$ cat config.mk
export PLATFORM = ihp-sg13g2
export DESIGN_NAME = ieee754_add_align
export DESIGN_NICKNAME = d
export VERILOG_FILES = /design/src/rtl/ieee754_pkg.sv /design/src/rtl/ieee754_shift_sticky.sv /design/src/rtl/ieee754_add_align.sv
export SDC_FILE = /design/constraint.sdc
export NUM_CORES = 1
export LEC_CHECK = 0
export ABC_AREA = 1
export BUFFER_PORTS_ARGS = -buffer_cell sg13g2_buf_1
export CAP_MARGIN = 20
export CORE_ASPECT_RATIO = 0.6
export CORE_MARGIN = 30
export CORE_UTILIZATION = 30
export DETAILED_ROUTE_END_ITERATION = 8
export PLACE_DENSITY = 0.57
export SYNTH_ARGS = -nofsm -noshare
export SYNTH_HDL_FRONTEND = slang
export SYNTH_HIERARCHICAL = 1
export SYNTH_SLANG_ARGS = --single-unit
$ cat constraint.sdc
create_clock -name clk -period 4.7 [get_ports clk]
set_input_delay 0.47 -clock clk [delete_from_list [all_inputs] [get_ports clk]]
set_output_delay 0.47 -clock clk [all_outputs]
set_load 0.005 [all_outputs]
$ cat src/rtl/ieee754_pkg.sv
// Shared constants, field positions and stage types for the FP adder front end.
package ieee754_pkg;

  localparam int EXP_W  = 8;
  localparam int FRAC_W = 23;
  localparam int SIG_W  = 28;
  localparam int D_W    = 5;

  localparam logic [31:0] IEEE754_QNAN = 32'h7FFF_FFFF;

  localparam int SIGN_POS = 31;
  localparam int EXP_MSB  = 30;
  localparam int EXP_LSB  = 23;
  localparam int FRAC_MSB = 22;
  localparam int FRAC_LSB = 0;

  // Beyond this shift every significand bit lands in the sticky position.
  localparam int STICKY_LIM = 27;

  localparam logic [EXP_W-1:0] EXP_MAX = '1;

  // Stage-1 register contents: ordered operands plus special-case result.
  typedef struct packed {
    logic [SIG_W-1:0] sig_l;
    logic [SIG_W-1:0] sig_s;
    logic [D_W-1:0]   d;
    logic [EXP_W-1:0] exp_l;
    logic             sign_l;
    logic             eff_sub;
    logic             zero_sign;
    logic             special;
    logic [31:0]      special_val;
  } s1_t;

  // Zero exponent flushes to a zero significand; otherwise hidden bit + 3 GRS bits.
  function automatic logic [SIG_W-1:0] unpack_sig(logic [31:0] f);
    return (f[EXP_MSB:EXP_LSB] == '0) ? '0 : {2'b01, f[FRAC_MSB:FRAC_LSB], 3'b000};
  endfunction

endpackage

$ cat src/rtl/ieee754_shift_sticky.sv
// Right shift of a 28-bit significand; all bits shifted out are ORed into bit 0.
module ieee754_shift_sticky
  import ieee754_pkg::*;
(
  input  logic [SIG_W-1:0] in,
  input  logic [D_W-1:0]   amt,
  output logic [SIG_W-1:0] out
);

  logic [SIG_W-1:0] lost_mask;
  logic [SIG_W-1:0] shifted;
  logic             sticky;

  // Shift, then collapse the lost bits into the sticky position.
  always_comb begin
    shifted   = in >> amt;
    lost_mask = ~({SIG_W{1'b1}} << amt);
    sticky    = |(in & lost_mask);
    if (amt >= D_W'(STICKY_LIM)) begin
      shifted = '0;
      sticky  = |in;
    end
    out = {shifted[SIG_W-1:1], shifted[0] | sticky};
  end

endmodule

$ cat src/rtl/ieee754_add_align.sv
// Two-stage elastic FP add front end: unpack/order/specials, then align and add.
module ieee754_add_align
  import ieee754_pkg::*;
(
  input  logic              clk,
  input  logic              rst_n,
  input  logic              in_valid,
  output logic              in_ready,
  input  logic [31:0]       in_a,
  input  logic [31:0]       in_b,
  input  logic              in_sub,
  output logic              out_valid,
  input  logic              out_ready,
  output logic              out_sign,
  output logic [EXP_W-1:0]  out_exp,
  output logic [SIG_W-1:0]  out_sig,
  output logic              out_zero,
  output logic              out_special,
  output logic [31:0]       out_special_val
);

  logic [2:1]       vld_pipe_q;
  logic             s1_adv, s2_adv;
  s1_t              s1_d, s1_q;

  logic             sb, a_nan, b_nan, a_inf, b_inf, a_big;
  logic [EXP_W-1:0] ea, eb, ediff;

  logic [SIG_W-1:0] s_al, mag;
  logic             sign_d, sign_q, zero_d, zero_q, spec_d, spec_q;
  logic [EXP_W-1:0] exp_d, exp_q;
  logic [SIG_W-1:0] sig_d, sig_q;
  logic [31:0]      sval_d, sval_q;

  assign s2_adv    = !vld_pipe_q[2] || out_ready;
  assign s1_adv    = !vld_pipe_q[1] || s2_adv;
  assign in_ready  = s1_adv;
  assign out_valid = vld_pipe_q[2];

  // Stage 1: classify, order by magnitude, saturate the exponent gap.
  always_comb begin
    sb    = in_b[SIGN_POS] ^ in_sub;
    ea    = in_a[EXP_MSB:EXP_LSB];
    eb    = in_b[EXP_MSB:EXP_LSB];
    a_nan = (ea == EXP_MAX) && (in_a[FRAC_MSB:FRAC_LSB] != '0);
    b_nan = (eb == EXP_MAX) && (in_b[FRAC_MSB:FRAC_LSB] != '0);
    a_inf = (ea == EXP_MAX) && (in_a[FRAC_MSB:FRAC_LSB] == '0);
    b_inf = (eb == EXP_MAX) && (in_b[FRAC_MSB:FRAC_LSB] == '0);
    a_big = in_a[EXP_MSB:0] >= in_b[EXP_MSB:0];
    ediff = a_big ? (ea - eb) : (eb - ea);

    s1_d           = '0;
    s1_d.sig_l     = a_big ? unpack_sig(in_a) : unpack_sig(in_b);
    s1_d.sig_s     = a_big ? unpack_sig(in_b) : unpack_sig(in_a);
    s1_d.d         = (|ediff[EXP_W-1:D_W]) ? '1 : ediff[D_W-1:0];
    s1_d.exp_l     = a_big ? ea : eb;
    s1_d.sign_l    = a_big ? in_a[SIGN_POS] : sb;
    s1_d.eff_sub   = in_a[SIGN_POS] ^ sb;
    s1_d.zero_sign = in_a[SIGN_POS] & sb;

    if (a_nan || b_nan || (a_inf && b_inf && (in_a[SIGN_POS] != sb))) begin
      s1_d.special     = 1'b1;
      s1_d.special_val = IEEE754_QNAN;
    end else if (a_inf) begin
      s1_d.special     = 1'b1;
      s1_d.special_val = {in_a[SIGN_POS], EXP_MAX, {FRAC_W{1'b0}}};
    end else if (b_inf) begin
      s1_d.special     = 1'b1;
      s1_d.special_val = {sb, EXP_MAX, {FRAC_W{1'b0}}};
    end
  end

  ieee754_shift_sticky u_shift (
    .in  (s1_q.sig_s),
    .amt (s1_q.d),
    .out (s_al)
  );

  // Stage 2: magnitude add/sub; specials force the numeric fields to zero.
  always_comb begin
    mag    = s1_q.eff_sub ? (s1_q.sig_l - s_al) : (s1_q.sig_l + s_al);
    zero_d = (mag == '0);
    sign_d = zero_d ? (!s1_q.eff_sub && s1_q.zero_sign) : s1_q.sign_l;
    sig_d  = mag;
    exp_d  = s1_q.exp_l;
    spec_d = s1_q.special;
    sval_d = s1_q.special_val;
    if (s1_q.special) begin
      zero_d = 1'b0;
      sign_d = 1'b0;
      sig_d  = '0;
      exp_d  = '0;
    end
  end

  // Handshake valids: each stage refills whenever it advances.
  always_ff @(posedge clk or negedge rst_n) begin
    if (!rst_n) begin
      vld_pipe_q <= '0;
    end else begin
      if (s2_adv) vld_pipe_q[2] <= vld_pipe_q[1];
      if (s1_adv) vld_pipe_q[1] <= in_valid;
    end
  end

  // Stage-1 data captures operands only on accept.
  always_ff @(posedge clk or negedge rst_n) begin
    if (!rst_n)                 s1_q <= '0;
    else if (s1_adv && in_valid) s1_q <= s1_d;
  end

  // Output registers load only when a valid stage-1 result moves forward.
  always_ff @(posedge clk or negedge rst_n) begin
    if (!rst_n) begin
      sign_q <= 1'b0;
      exp_q  <= '0;
      sig_q  <= '0;
      zero_q <= 1'b0;
      spec_q <= 1'b0;
      sval_q <= '0;
    end else if (s2_adv && vld_pipe_q[1]) begin
      sign_q <= sign_d;
      exp_q  <= exp_d;
      sig_q  <= sig_d;
      zero_q <= zero_d;
      spec_q <= spec_d;
      sval_q <= sval_d;
    end
  end

  assign out_sign        = sign_q;
  assign out_exp         = exp_q;
  assign out_sig         = sig_q;
  assign out_zero        = zero_q;
  assign out_special     = spec_q;
  assign out_special_val = sval_q;

endmodule

; Yosys cells after proc, flatten, opt, wreduce, memory -nomap -nowiden
; Cells that the tools add are included.
[word_totals]
regBits = 178
latchBits = 0
ram_bits = 0
romBits = 0
input_bits = 69
output_inout_bits = 73
elab_cells = 79
mem_count = 0
[op_classes]
add_sub_neg = 4
multipliers = 0
n_div = 0
n_lt_le_gt_ge = 2
eq_ne = 3
shift = 2
mux = 19
n_bitwise = 6
n_reduce_logical = 26
[op_table]
columns = op, count
row1 = 2-to-1 mux 28 bit, 4
row2 = 2-to-1 mux 33 bit, 3
row3 = 2-to-1 mux 27 bit, 3
row4 = OR reduction 28 bit, 2
row5 = logical NOT 23 bit, 2
row6 = nonzero test 23 bit, 2
row7 = greater-or-equal comparator 31 bit, 1
row8 = adder 28 bit, 1
row9 = AND 28 bit, 1
row10 = logical NOT 28 bit, 1
row11 = NOT 28 bit, 1
row12 = << shifter 28 x 5 -> 28 bit (first input constant), 1
row13 = >> shifter 28 x 5 -> 28 bit, 1
row14 = subtractor 28 bit, 1
row15 = 2-to-1 mux 8 bit, 3
row16 = equality test 8 bit (second input constant), 2
row17 = logical NOT 8 bit, 2
row18 = subtractor 8 bit, 2
row19 = logical AND 1 bit, 9
row20 = greater-or-equal comparator 5 bit (second input constant), 1
row21 = 2-to-1 mux 1 bit, 5
row22 = 2-to-1 mux 5 bit, 1
row23 = logical OR 1 bit, 4
row24 = logical NOT 1 bit, 3
row25 = other kinds (5), 6

; Longest topological paths before layout
; Gate-level depths: netlist of the first run.
[logic_depth]
ltp_word = 11
ltp_mapped = 50
depth_no_buf = 49

; Modules after synthesis
; Netlist of the first run, hierarchy kept.
[modules_own_cells]
columns = mod, instances, cells_each, area_per_inst_um2, seq_area_each_um2
row1 = ieee754_add_align, 1, 1114, 13832.6, 5388.8
row2 = ieee754_shift_sticky, 1, 376, 3215.0, 0.0

; Worst setup path before layout of the first run
; Ideal clock, no wire load.
[synth_timing]
kind = register to register
from = register s1_q[44] (netlist bit)
to = register sign_q (netlist: out_sign)
setup_ps = 117
t_arrival_ps = 3396
t_required_ps = 4583
slack_ps = 1187
path_stages_with_launch = 39
n_path_buf = 3
synth_period_minus_slack_ps = 3513
cell_sequence = dfrbpq_1 -> buf_8 -> buf_8 -> buf_2 -> a21oi_1 -> o21ai_1 -> nand2b_1 -> o21ai_1 -> a22oi_1 -> nand2_1 -> nor3_2 -> nand4_1 -> nor2_2 -> nand3_1 -> nor2_2 -> nand2_2 -> nor2_2 -> nand2_2 -> [... 3 more ...] -> nand3_1 -> nor2_2 -> nand4_1 -> or2_2 -> or3_1 -> o21ai_1 -> xnor2_1 -> inv_2 -> nor2_2 -> nand2b_2 -> nor2_2 -> nand2_1 -> nand2_1 -> xnor2_1 -> nand2_2 -> nand2_2 -> nand3_1 -> nand2_1
[synth_between]
elab_cells_between_ends = 15
classes_between = add/sub: 2 / order compare: 1 / shift: 2 / mux: 5 / bitwise: 3 / reduce/logical: 2
[synth_rtl]
columns = item, line_no
row1 = start: declaration, ieee754_add_align.sv:24  ; s1_t s1_d, s1_q;
row2 = start signal: assignment, ieee754_add_align.sv:108  ; if (!rst_n) s1_q <= '0;
row3 = start signal: assignment, ieee754_add_align.sv:109  ; else if (s1_adv && in_valid) s1_q <= s1_d;
row4 = >> shifter 28 x 5 -> 28 bit / greater-or-equal comparator 5 bit (equally long branches), "ieee754_shift_sticky.sv:16, ieee754_shift_sticky.sv:19"
row5 = 2-to-1 mux 28 bit (*), ieee754_shift_sticky.sv:19  ; if (amt >= D_W'(STICKY_LIM)) begin
row6 = named net s_al[1], ieee754_add_align.sv:29  ; logic [SIG_W-1:0] s_al, mag;
row7 = adder 28 bit / subtractor 28 bit (equally long branches), ieee754_add_align.sv:81  ; mag = s1_q.eff_sub ? (s1_q.sig_l - s_al) : (s1_q.sig_l + s_al);
row8 = 2-to-1 mux 28 bit (*), ieee754_add_align.sv:81
row9 = logical NOT 28 bit (*), ieee754_add_align.sv:82  ; zero_d = (mag == '0);
row10 = 2-to-1 mux 1 bit (*), ieee754_add_align.sv:83  ; sign_d = zero_d ? (!s1_q.eff_sub && s1_q.zero_sign) : s1_q.sign_l;
row11 = 2-to-1 mux 1 bit (*), ieee754_add_align.sv:88  ; if (s1_q.special) begin
row12 = end signal: assignment, ieee754_add_align.sv:122  ; sign_q <= sign_d;
row13 = end: declaration, ieee754_add_align.sv:30  ; logic sign_d, sign_q, zero_d, zero_q, spec_d, spec_q;
; Mark *: on every way through the listed nets, which the timed path passes. The rest lies on a longest branch.
; A chain may end at the register's enable or synchronous reset.

; Worst setup path after layout of the first run
[layout_timing]
from = register s1_q[47] (netlist bit)
to = register sign_q (netlist: out_sign)
[layout_between]
elab_chain_cells = 11
elab_cells_between_ends = 15
classes_between = add/sub: 2 / order compare: 1 / shift: 2 / mux: 5 / bitwise: 3 / reduce/logical: 2
[layout_rtl]
columns = item, line_no
row1 = << shifter 28 x 5 -> 28 bit, ieee754_shift_sticky.sv:17  ; lost_mask = ~({SIG_W{1'b1}} << amt);
row2 = NOT 28 bit, ieee754_shift_sticky.sv:17
row3 = AND 28 bit, ieee754_shift_sticky.sv:18  ; sticky = |(in & lost_mask);
row4 = OR reduction 28 bit, ieee754_shift_sticky.sv:18
row5 = 2-to-1 mux 1 bit, ieee754_shift_sticky.sv:19
row6 = bitwise OR 1 bit (*), ieee754_shift_sticky.sv:23  ; out = {shifted[SIG_W-1:1], shifted[0] | sticky};
row7 = named net s_al[0], ieee754_add_align.sv:29
row8 = adder 28 bit / subtractor 28 bit (equally long branches), ieee754_add_align.sv:81
row9 = 2-to-1 mux 28 bit (*), ieee754_add_align.sv:81
row10 = logical NOT 28 bit (*), ieee754_add_align.sv:82
row11 = 2-to-1 mux 1 bit (*), ieee754_add_align.sv:83
row12 = 2-to-1 mux 1 bit (*), ieee754_add_align.sv:88
; Marked as above.

==> summary.txt, run 1 <==
Status
  – Outcome: finished, violations left
  – Failing checks: fanout limit

Cells and area
  – Area delta synth->final: 11.4%
  – Share of layout cells above drive strength 1: approximately 5.0%
  – FILL cells: 3842
  – Area of the multi-input gates: about 9500 um^2
  – Most frequent cells in the layout: nand2_1 (274), buf_1 (249), inv_1 (233)
  – Seq. cell area: 5390 um^2
  – Commonest non-fill, non-tap cell in the layout: nand2_1
  – Layout net count: 1757
  – Post-route cell area: 19000 um^2
  – Finished Layout Cells: 1688
  – Ant. Diodes: 0

Synthesis
  – Area contributors post-synth: dfrbpq_1 (32%), nand2_1 (12%), o21ai_1 (8.3%), inv_1 (7.4%), a21oi_1 (5.7%)
  – Synth Area per Inst: 11.4 um^2
  – Yosys cell types: 38
  – Synth Register Bits: 110
  – Mapped cell area: 17000 um^2
  – Post-Syn Instances: ~1500
  – Cell accounting for the most synthesized area: dfrbpq_1
  – Ys Warns: 4
  – Post-synthesis sequential area ratio: 31.6%
  – Post-synth top flop: dfrbpq_1
  – Share of Yosys cell area claimed by the top area cell type: 31.6%

Timing
  – Worst Skew: 0.00738 ns
  – Period minus WS final: 4.39 ns
  – Peak Freq: around 230 MHz
  – Pins over their fanout limit: 1
  – Tightest Pin Transition: 0.439 ns
  – Worst setup margin: between 0.3 and 0.4 ns
  – Final Slew Violations: 0
  – Final Setup Violations: 0
  – Relative slew slack: slightly above 80%
  – Total Negative Setup Slacks: 0 ns
  – Fin. Hold Viols: 0
  – Crit share post-route: 93.3%

Power
  – Combinational share of power: 38.1%
  – Total power: 4000 uW
  – Leak Pwr: roughly 2.3 uW
  – Sequential fraction of design power: approximately two fifths
  – Pwr per Cell Area: between 200 and 250 nW/um^2
  – Worst IR Drop VDD: around 9500 uV
  – Clock group share of total power: 20.2%
  – Sw Ratio: ~34%
  – Net Sw Power: 1360 uW
  – Int Power: 2640 uW

Worst setup path
  – CP max FO: 8
  – FF-to-FF End: out_sign
  – Setup crit end kind: register
  – Slowest stage cell, crit path: dfrbpq_1
  – Worst path required time: a little under 5 ns
  – Crit-path max cell delay: 0.27 ns
  – Setup CP Type: register to register
  – Critical path capture point: out_sign
  – Crit path launch: s1_q[47]
  – WP data arrival: 4.49 ns
  – FF-to-FF Start: s1_q[47]
  – Reg2Reg Setup Slack: 0.31 ns
  – R2r worst-path depth: 42
  – Startpoint Class: register

Floorplanning
  – Core outline area: between 50000 and 60000 um^2
  – Tapcell Cnt: 0
  – Die X: 368 um
  – Die Height: 245 um
  – Row count: 48
  – Die area: 90000 um^2
  – Initial Util: 30.6%
  – Boundary Pins: 142

Routing
  – DR DRC count: 0
  – Routed via count: slightly above 10000
  – Final ANT Viol Nets: 0
  – Drt pass-1 iters: 4
  – Detailed Route Iter0 Violations: 472
  – Wirelength per Cell: 29.3 um
  – WL final: 49.4 mm
  – Vias per inst: 5.98

Clock network
  – Htree depth: 4
  – Clock transition at path regs: 0.03 ns
  – Later-pin clock latency in the skew report: 0.23 ns
  – Bufs on Longest Clock Path: 2
  – Root buffer cell: buf_16
  – TritonCTS Buffers: 17
  – Clk sinks: 110
  – CTS tree: done
  – CTS Hold Bufs: 0

Global routing
  – Total congestion overflow: 0
  – Vias in the first global route: between 10000 and 15000
  – All-layer global routing usage: 7.13%
  – Global-route wire length before repair: 72.8 mm
  – Initial antenna violation count: 0
  – Pin count of the biggest net entering global routing: 17

Placement
  – DP Area: 18100 um^2
  – GP Congestion: about 0.53
  – Pre-CTS WS: 0.344 ns
  – Dpl cells: approximately 1700
  – HPWL Detailed: 42.6 mm
  – PortBufs: 141

Run
  – Max-cap violations: 0

Hold path
  – Worst Hold Class: register to register
-- kinds of logic (layout without fill, tap and decap cells) --
| kind of cell | count (synthesis) | after routing | synth area share, % |
|---|---|---|---|
| buf+inv | 327 | 514 | 12.4 |
| xor+xnor | 48 | 48 | 4.09 |
| other cells | 1 | 12 | 0.0426 |
| simple gates | 657 | 657 | 32.1 |
| mux | 2 | 2 | 0.213 |
| compound gates | 345 | 345 | 19.5 |
| flops | 110 | 110 | 31.6 |
-- flip-flops by register name, indices dropped and copies added, names as in the netlist --
signal and flops:
out_zero 1, out_special_val 3, out_sig 28, s1_q 64, vld_pipe_q 2, out_exp 8, sval_d 3, out_sign 1
-- how the worst min path moves through the flow --
stage | startpoint | end | slack (ns) | depth (start not counted)
after floorplan | s1_q[36] | out_exp[0] | 0.27 | 2
after global placement | vld_pipe_q[1] | vld_pipe_q[2] | 0.28 | 2
after detailed placement | out_special_val[31] | out_special_val[31] | 0.28 | 2
after CTS | out_special_val[31] | out_special_val[31] | 0.29 | 2
after global routing | out_sig[19] | out_sig[19] | 0.30 | 2
final | out_sig[5] | out_sig[5] | 0.29 | 2
-- worst max-delay path: cells and delay by family, from the launching register on --
kind	cells	cell delay (ns)
xor+xnor	2	0.24
simple gates	35	3.10
buf+inv	4	0.49
compound gates	1	0.14
flops	1	0.27
-- per-stage QoR --
step / utilization, % / hold slack [ns]
after floorplan: - / 0.269
after global placement: 32.5 / 0.280
after detailed placement: 32.5 / 0.281
after CTS: 33.9 / 0.290
after global routing: 34.1 / 0.300
final: 34.1 / 0.286
-- cells in the mapped netlist (3+ instances only) --
cell and instances:
nand2_1 275, inv_1 232, o21ai_1 156, nor2_1 113
dfrbpq_1 110, a21oi_1 108, nand3_1 90, buf_1 73
a22oi_1 61, nand2b_1 41, xnor2_1 36, nand2_2 24
nor4_1 20, nor2_2 18, nor3_1 18, and2_1 14
nor2b_1 13, xor2_1 12, a221oi_1 11, nand4_1 11
a21o_1 8, buf_2 7, buf_8 5, inv_2 5
and3_1 4, buf_4 4, nand3b_1 4, nand2b_2 3
-- cell type report --
type                    count  share of cell area [%]
clock inverters             2                  0.0573
repair buffers            258                    9.94
flip-flops and latches    110                    28.4
clock buffers              17                    4.06
multi-input cells        1052                    50.3
inverters                 237                    6.85
tie cells                  12                   0.458
-- per-layer routing --
layer   vias to the layer above  global-route usage [%]  share of wire, %  routed length, um
Metal1                     5294                       -                 -                  -
Metal2                     4577                    14.6                45              22100
Metal3                      218                    13.8                53              26100
Metal4                       13                  0.0669               2.2               1070
Metal5                        -                       0              0.17                 85
-- what timing repair did --
action / CTS / global route
setup endpoints to repair: 0 / 2
setup buffers: 0 / 9
resized for setup: 0 / 9
-- power groups by stage --
| stage | Clock [uW] | Combinational [uW] | Sequential [uW] |
|---|---|---|---|
| 2_1_floorplan | 0 | 1070 | 1640 |
| 3_3_place_gp | 0 | 1510 | 1670 |
| 3_5_place_dp | 0 | 1520 | 1670 |
| 4_1_cts | 822 | 1520 | 1660 |
| 5_1_grt | 859 | 1730 | 1680 |
| 6_report | 808 | 1520 | 1660 |
(Power assumes the default switching activity.)
==> run 2, diff against run 1 <==
- ABC_AREA: 1 -> unset
- PLACE_DENSITY: 0.57 -> 0.56
==> summary.txt, run 2 <==
Worst setup path
  – Setup CP Type: register to register
  – Slowest stage cell, crit path: and4_1
  – R2r worst-path depth: 25 (-40%)
  – Worst path required time: 4.80 ns (about the same)
  – Startpoint Class: register
  – Most used cell, CP: mux2_1
  – Setup crit end kind: register
  – Crit-path max cell delay: 0.29 ns (+0.02 ns)
  – Reg2Reg Setup Slack: 0.36 ns (+0.04 ns)
  – CP max FO: 8 (unchanged)
  – WP data arrival: 4.45 ns (-0.04 ns)

Power
  – Clock group share of total power: 19.8% (-0.4 points)
  – Sequential fraction of design power: 41.2% (-0.4 points)
  – Net Sw Power: 1380 uW (+1.8%)
  – Total power: 4130 uW (+3.3%)
  – Combinational share of power: 39.0% (+0.9 points)
  – Worst IR Drop VDD: 9250 uV (-2.4%)
  – Leak Pwr: 2.71 uW (+16%)
  – Pwr per Cell Area: 200 nW/um^2 (-5.1%)
  – Int Power: 2740 uW (+4.0%)
  – Sw Ratio: 33.5% (-0.48 points)

Placement
  – GP Congestion: 0.541 (+2.5%)
  – Dpl cells: 1584 (-4.6%)
  – HPWL Detailed: 45.2 mm (+6.1%)
  – PortBufs: 141 (unchanged)
  – DP Area: 19800 um^2 (+9.1%)

Cells and area
  – Layout net count: 1678 (-4.5%)
  – Biggest register: s1_q
  – Max reg flops: 64 (unchanged)
  – Finished Layout Cells: 1609 (-4.7%)
  – FILL cells: 4246 (+11%)
  – Ant. Diodes: 0 (unchanged)
  – Most frequent cells in the layout: buf_1 (275), nand2_1 (164), o21ai_1 (162)
  – Post-route cell area: 20700 um^2 (+8.8%)
  – Share of layout cells above drive strength 1: 3.05% (-2.0 points)
  – Area delta synth->final: 7.60%
  – Commonest non-fill, non-tap cell in the layout: buf_1

Status
  – Outcome: finished, violations left
  – Failing checks: fanout limit

Routing
  – WL final: 53.7 mm (+8.7%)
  – Detailed Route Iter0 Violations: 759 (+61%)
  – DR DRC count: 0 (unchanged)
  – Final ANT Viol Nets: 0 (unchanged)
  – Routed via count: 10888 (+7.8%)
  – Vias per inst: 6.77 (+13%)
  – Wirelength per Cell: 33.4 um (+14%)
  – Drt pass-1 iters: 8 (+4)

Global routing
  – Initial antenna violation count: 0 (unchanged)
  – All-layer global routing usage: 6.97% (-0.16 points)
  – Global-route wire length before repair: 79.5 mm (+9.2%)
  – Pin count of the biggest net entering global routing: 17 (unchanged)
  – Total congestion overflow: 0 (unchanged)
  – Vias in the first global route: 11037 (+7.2%)

Clock network
  – CTS Hold Bufs: 0 (unchanged)
  – Later-pin clock latency in the skew report: 0.23 ns (about the same)
  – Htree depth: 4 (unchanged)
  – CTS tree: done
  – Bufs on Longest Clock Path: 2 (unchanged)
  – Clock transition at path regs: 0.03 ns (about the same)
  – TritonCTS Buffers: 17 (unchanged)
  – Clk sinks: 110 (unchanged)
  – Root buffer cell: buf_16

Synthesis
  – Synth Area per Inst: 13.2 um^2 (+16%)
  – Post-Syn Instances: 1453 (-2.5%)
  – Most frequent cells after synthesis: nand2_1 (164), o21ai_1 (162), buf_1 (132)
  – Synth Register Bits: 110 (unchanged)
  – Count leader, synth: nand2_1
  – Cell accounting for the most synthesized area: dfrbpq_1
  – Post-synthesis sequential area ratio: 28.1% (-3.6 points)
  – Post-synth top flop: dfrbpq_1
  – Area contributors post-synth: dfrbpq_1 (28%), o21ai_1 (7.7%), mux2_1 (7.1%), nand2_1 (6.2%), buf_1 (5.0%)
  – Ys Warns: 4 (unchanged)
  – Mapped cell area: 19200 um^2 (+13%)
  – Yosys cell types: 37 (-2.6%)
  – Share of Yosys cell area claimed by the top area cell type: 28.1% (-3.6 points)

Floorplanning
  – Tapcell Cnt: 0 (unchanged)
  – Row count: 51 (+6.3%)
  – Die X: 387 um (+5.1%)
  – Boundary Pins: 142 (unchanged)
  – Initial Util: 30.5% (-0.062 points)
  – Die Height: 256 um (+4.6%)
  – Core outline area: 62900 um^2 (+13%)
  – Die area: 99000 um^2 (+10%)

Timing
  – Period minus WS final: 4.34 ns (-0.0407 ns)
  – Relative slew slack: 77.4% (-5.1 points)
  – Final Setup Violations: 0 (unchanged)
  – Tightest Pin Transition: 0.566 ns (+0.127 ns)
  – Total Negative Setup Slacks: 0 ns (unchanged)
  – Final Slew Violations: 0 (unchanged)
  – Peak Freq: 230 MHz (+0.94%)
  – Fin. Hold Viols: 0 (unchanged)
  – Crit share post-route: 92.4% (-0.87 points)
  – Worst Skew: 0.00441 ns (-0.00298 ns)
  – Final hold slack: 0.279 ns (-0.00751 ns)
  – Pins over their fanout limit: 1 (unchanged)

Run
  – Max-cap violations: 0 (unchanged)

Hold path
  – Hold path depth: 2 (unchanged)
  – Worst Hold Class: register to register
## run 2: cell types whose count changed after synthesis, moves of 38 or more
cell	previous run	this run
mux2_1	2	75
nand2_1	275	164
nand3_1	90	45
buf_1	73	132
inv_1	232	71
nor3_1	18	56
## run 2: worst max-delay path, delay by kind of cell (launching register included)
family	cells	cell delay (ns)
AOI/OAI and AO/OA	8	1.22
DFF	1	0.26
and+or+nand+nor	8	1.20
muxes	5	0.78
buffers and inverters	4	0.74
## run 2: logic make-up after synthesis
family | share of synthesized area [%]
XOR/XNOR | 6.73
buffers and inverters | 10.1
flip-flops | 28.1
other | 0.0378
multiplexers | 10.7
AO/OA/AOI/OAI | 19.2
AND/OR/NAND/NOR | 25.2
## run 2: worst paths after layout
| check | start | endpoint |
|---|---|---|
| setup / recovery | s1_q[45] | out_sign |
| hold / removal | out_sig[27] | out_sig[27] |
| setup reg to reg | s1_q[45] | out_sign |
| hold reg to reg | out_sig[27] | out_sig[27] |
| max in group asynchronous | rst_n | out_sig[21] |
| min in group asynchronous | rst_n | s1_q[41] |
## run 2: metrics by stage
stage / worst slack (ns) / util, %
2_1_floorplan: 0.921 / -
3_3_place_gp: 0.336 / 31.4
3_5_place_dp: 0.276 / 31.4
4_1_cts: 0.218 / 32.7
5_1_grt: -0.0213 / 32.8
6_report: 0.355 / 32.8
## run 2: area by class of cell
cell class	count	area [um^2]	area share, %
Tie cell	15	109	0.527
Clock inverter	2	10.9	0.0527
Clock buffer	17	771	3.73
Multi-Input combinational cell	1111	11900	57.6
Inverter	72	394	1.90
Sequential cell	110	5390	26.1
Timing Repair Buffer	282	2080	10.1
## run 2: layer usage
metal / track usage (%) / wire length [um]
Metal3: 12.7 / 26600
Metal2: 15.0 / 24800
Metal5: 0.141 / 446
Metal4: 0.175 / 1900
## run 2: repair_timing
| action | CTS | global route |
|---|---|---|
| gates resized for setup | 0 | 9 |
| setup buffers | 0 | 6 |
| endpoints found under the setup margin | 0 | 3 |
## run 2: power by group through the flow
stage | Combinational (uW) | Sequential (uW) | Clock (uW)
after floorplan | 1200 | 1640 | 0
after global placement | 1560 | 1710 | 0
after detailed placement | 1580 | 1710 | 0
final | 1610 | 1700 | 817
after global routing | 1780 | 1720 | 858
after CTS | 1590 | 1700 | 827
==> run 3, diff against run 2 <==
- CORE_ASPECT_RATIO: 0.6 -> 1.2
- PLACE_DENSITY: 0.56 -> unset
==> summary.txt, run 3 (synthesis gave the netlist of run 2 again) <==
Status
  – Outcome: finished, violations left
  – Failing checks: fanout limit

Clock network
  – Clock transition at path regs: 0.03 ns (about the same)
  – CTS tree: done
  – Root buffer cell: buf_8
  – Bufs on Longest Clock Path: 2 (unchanged)
  – CTS Hold Bufs: 0 (unchanged)
  – Later-pin clock latency in the skew report: 0.31 ns (+0.08 ns)
  – Clk sinks: 110 (unchanged)
  – Htree depth: 4 (unchanged)
  – TritonCTS Buffers: 17 (unchanged)

Global routing
  – Pin count of the biggest net entering global routing: 17 (unchanged)
  – Vias in the first global route: 10722 (-2.9%)
  – Total congestion overflow: 0 (unchanged)
  – Global-route wire length before repair: 76.9 mm (-3.2%)
  – Initial antenna violation count: 0 (unchanged)
  – All-layer global routing usage: 6.76% (-0.21 points)

Power
  – Leak Pwr: 2.76 uW (+1.7%)
  – Worst IR Drop VDD: 4290 uV (-54%)
  – Pwr per Cell Area: 197 nW/um^2 (-1.5%)

Timing
  – Tightest Pin Transition: 0.354 ns (-0.212 ns)
  – Worst setup margin: 0.388 ns (+0.0331 ns)
  – Peak Freq: 232 MHz (+0.77%)
  – Final Setup Violations: 0 (unchanged)
  – Crit share post-route: 91.7% (-0.70 points)
  – Period minus WS final: 4.31 ns (-0.0331 ns)
  – Pins over their fanout limit: 1 (unchanged)
  – Worst Skew: 0.0127 ns (+0.00833 ns)
  – Fin. Hold Viols: 0 (unchanged)
  – Final hold slack: 0.280 ns (+0.00108 ns)
  – Relative slew slack: 85.9% (+8.5 points)
  – Final Slew Violations: 0 (unchanged)

Routing
  – WL final: 51.2 mm (-4.7%)
  – Vias per inst: 6.93 (+2.4%)
  – Routed via count: 11135 (+2.3%)
  – Final ANT Viol Nets: 0 (unchanged)
  – DR DRC count: 0 (unchanged)
  – Drt pass-1 iters: 5 (-3)
  – Wirelength per Cell: 31.9 um (-4.6%)
  – Detailed Route Iter0 Violations: 745 (-1.8%)

Cells and area
  – Most frequent cells in the layout: buf_1 (276), nand2_1 (164), o21ai_1 (162)
  – Ant. Diodes: 0 (unchanged)
  – Biggest register: s1_q
  – Area delta synth->final: 7.12%
  – Layout net count: 1676 (-0.12%)
  – Max reg flops: 64 (unchanged)
  – Share of layout cells above drive strength 1: 2.49% (-0.56 points)
  – Commonest non-fill, non-tap cell in the layout: buf_1
  – FILL cells: 4304 (+1.4%)

Placement
  – Pre-CTS WS: 0.317 ns (+0.0412 ns)
  – PortBufs: 141 (unchanged)
  – HPWL Detailed: 43.2 mm (-4.4%)
  – GP Congestion: 0.537 (-0.83%)

Worst setup path
  – Worst path required time: 4.89 ns (+0.09 ns)
  – Crit path launch: s1_q[45]
  – Most used cell, CP: buf_1
  – Reg2Reg Setup Slack: 0.39 ns (+0.03 ns)
  – CP max FO: 8 (unchanged)
  – Setup CP Type: register to register
  – FF-to-FF Start: s1_q[45]
  – Startpoint Class: register
  – WP data arrival: 4.50 ns (+0.05 ns)
  – Crit-path max cell delay: 0.27 ns (-0.02 ns)
  – Setup crit end kind: register
  – Slowest stage cell, crit path: nor4_1
  – FF-to-FF End: out_sign
  – R2r worst-path depth: 25 (unchanged)

Floorplanning
  – Boundary Pins: 142 (unchanged)
  – Die area: 98100 um^2 (-0.88%)
  – Initial Util: 30.2% (-0.31 points)
  – Die Height: 337 um (+32%)
  – Core outline area: 63600 um^2 (+1.0%)
  – Row count: 73 (+43%)
  – Die X: 291 um (-25%)
  – Tapcell Cnt: 0 (unchanged)

Hold path
  – Hold path depth: 2 (unchanged)
  – Min-Delay Startpoint: out_sig[14]
  – WHS Endpoint: out_sig[14]
  – Worst Hold Class: register to register

Run
  – Max-cap violations: 0 (unchanged)
[run 3: cell types whose count changed in the layout (fill, tap and decap cells not counted), sizes merged]
cell	delta
buf	-2
[run 3: area by class of cell]
type	instances	area, um^2	area share [%]
multi-input cells	1111	11900	57.7
repair buffers	280	2060	10.0
inverters	72	394	1.91
clock inverters	2	10.9	0.0529
flip-flops and latches	110	5390	26.2
clock buffers	17	749	3.64
tie cells	15	109	0.529
[run 3: power breakdown]
group / switching, uW / internal, uW / total (uW)
Clock: 278 / 511 / 792
Combinational: 902 / 662 / 1560
Sequential: 137 / 1550 / 1690
[run 3: worst max-delay path by stage]
stage / to / slack, ns
3_3_place_gp: out_sign / 0.51
5_1_grt: out_sign / -0.02
6_report: out_sign / 0.39
4_1_cts: out_sign / 0.29
3_5_place_dp: out_sign / 0.32
2_1_floorplan: out_sign / 0.92
[run 3: critical path, delay by kind of cell, from the launching register on]
kind / cells / cell delay, ns
buffers and inverters: 4 / 0.69
xor gates and xnor gates: 1 / 0.17
DFF: 1 / 0.22
AOI/OAI and AO/OA: 7 / 1.02
muxes: 2 / 0.36
and+or+nand+nor: 11 / 1.74
[run 3: repair_timing]
item | in CTS | in global routing
setup endpoints to repair | 0 | 2
gates resized for setup | 0 | 0
setup buffers | 0 | 6
[run 3: stage by stage]
stage,util (%),area [um^2],cells,total power [uW],TNS [ns]
after floorplan,-,19300,1467,2830,0
after global placement,31.1,19800,1582,3240,0
after detailed placement,31.1,19800,1582,3270,0
after CTS,32.3,20500,1601,4070,0
after global routing,32.4,20600,1607,4300,-0.0168
final,32.4,20600,1607,4050,0
[run 3: per-layer routing]
| metal | track usage [%] | vias to the layer above | wire (um) |
|---|---|---|---|
| Metal1 | - | 5458 | - |
| Metal5 | 0 | - | 97 |
| Metal2 | 17.5 | 5191 | 26300 |
| Metal3 | 9.99 | 473 | 21200 |
| Metal4 | 0.420 | 13 | 3580 |
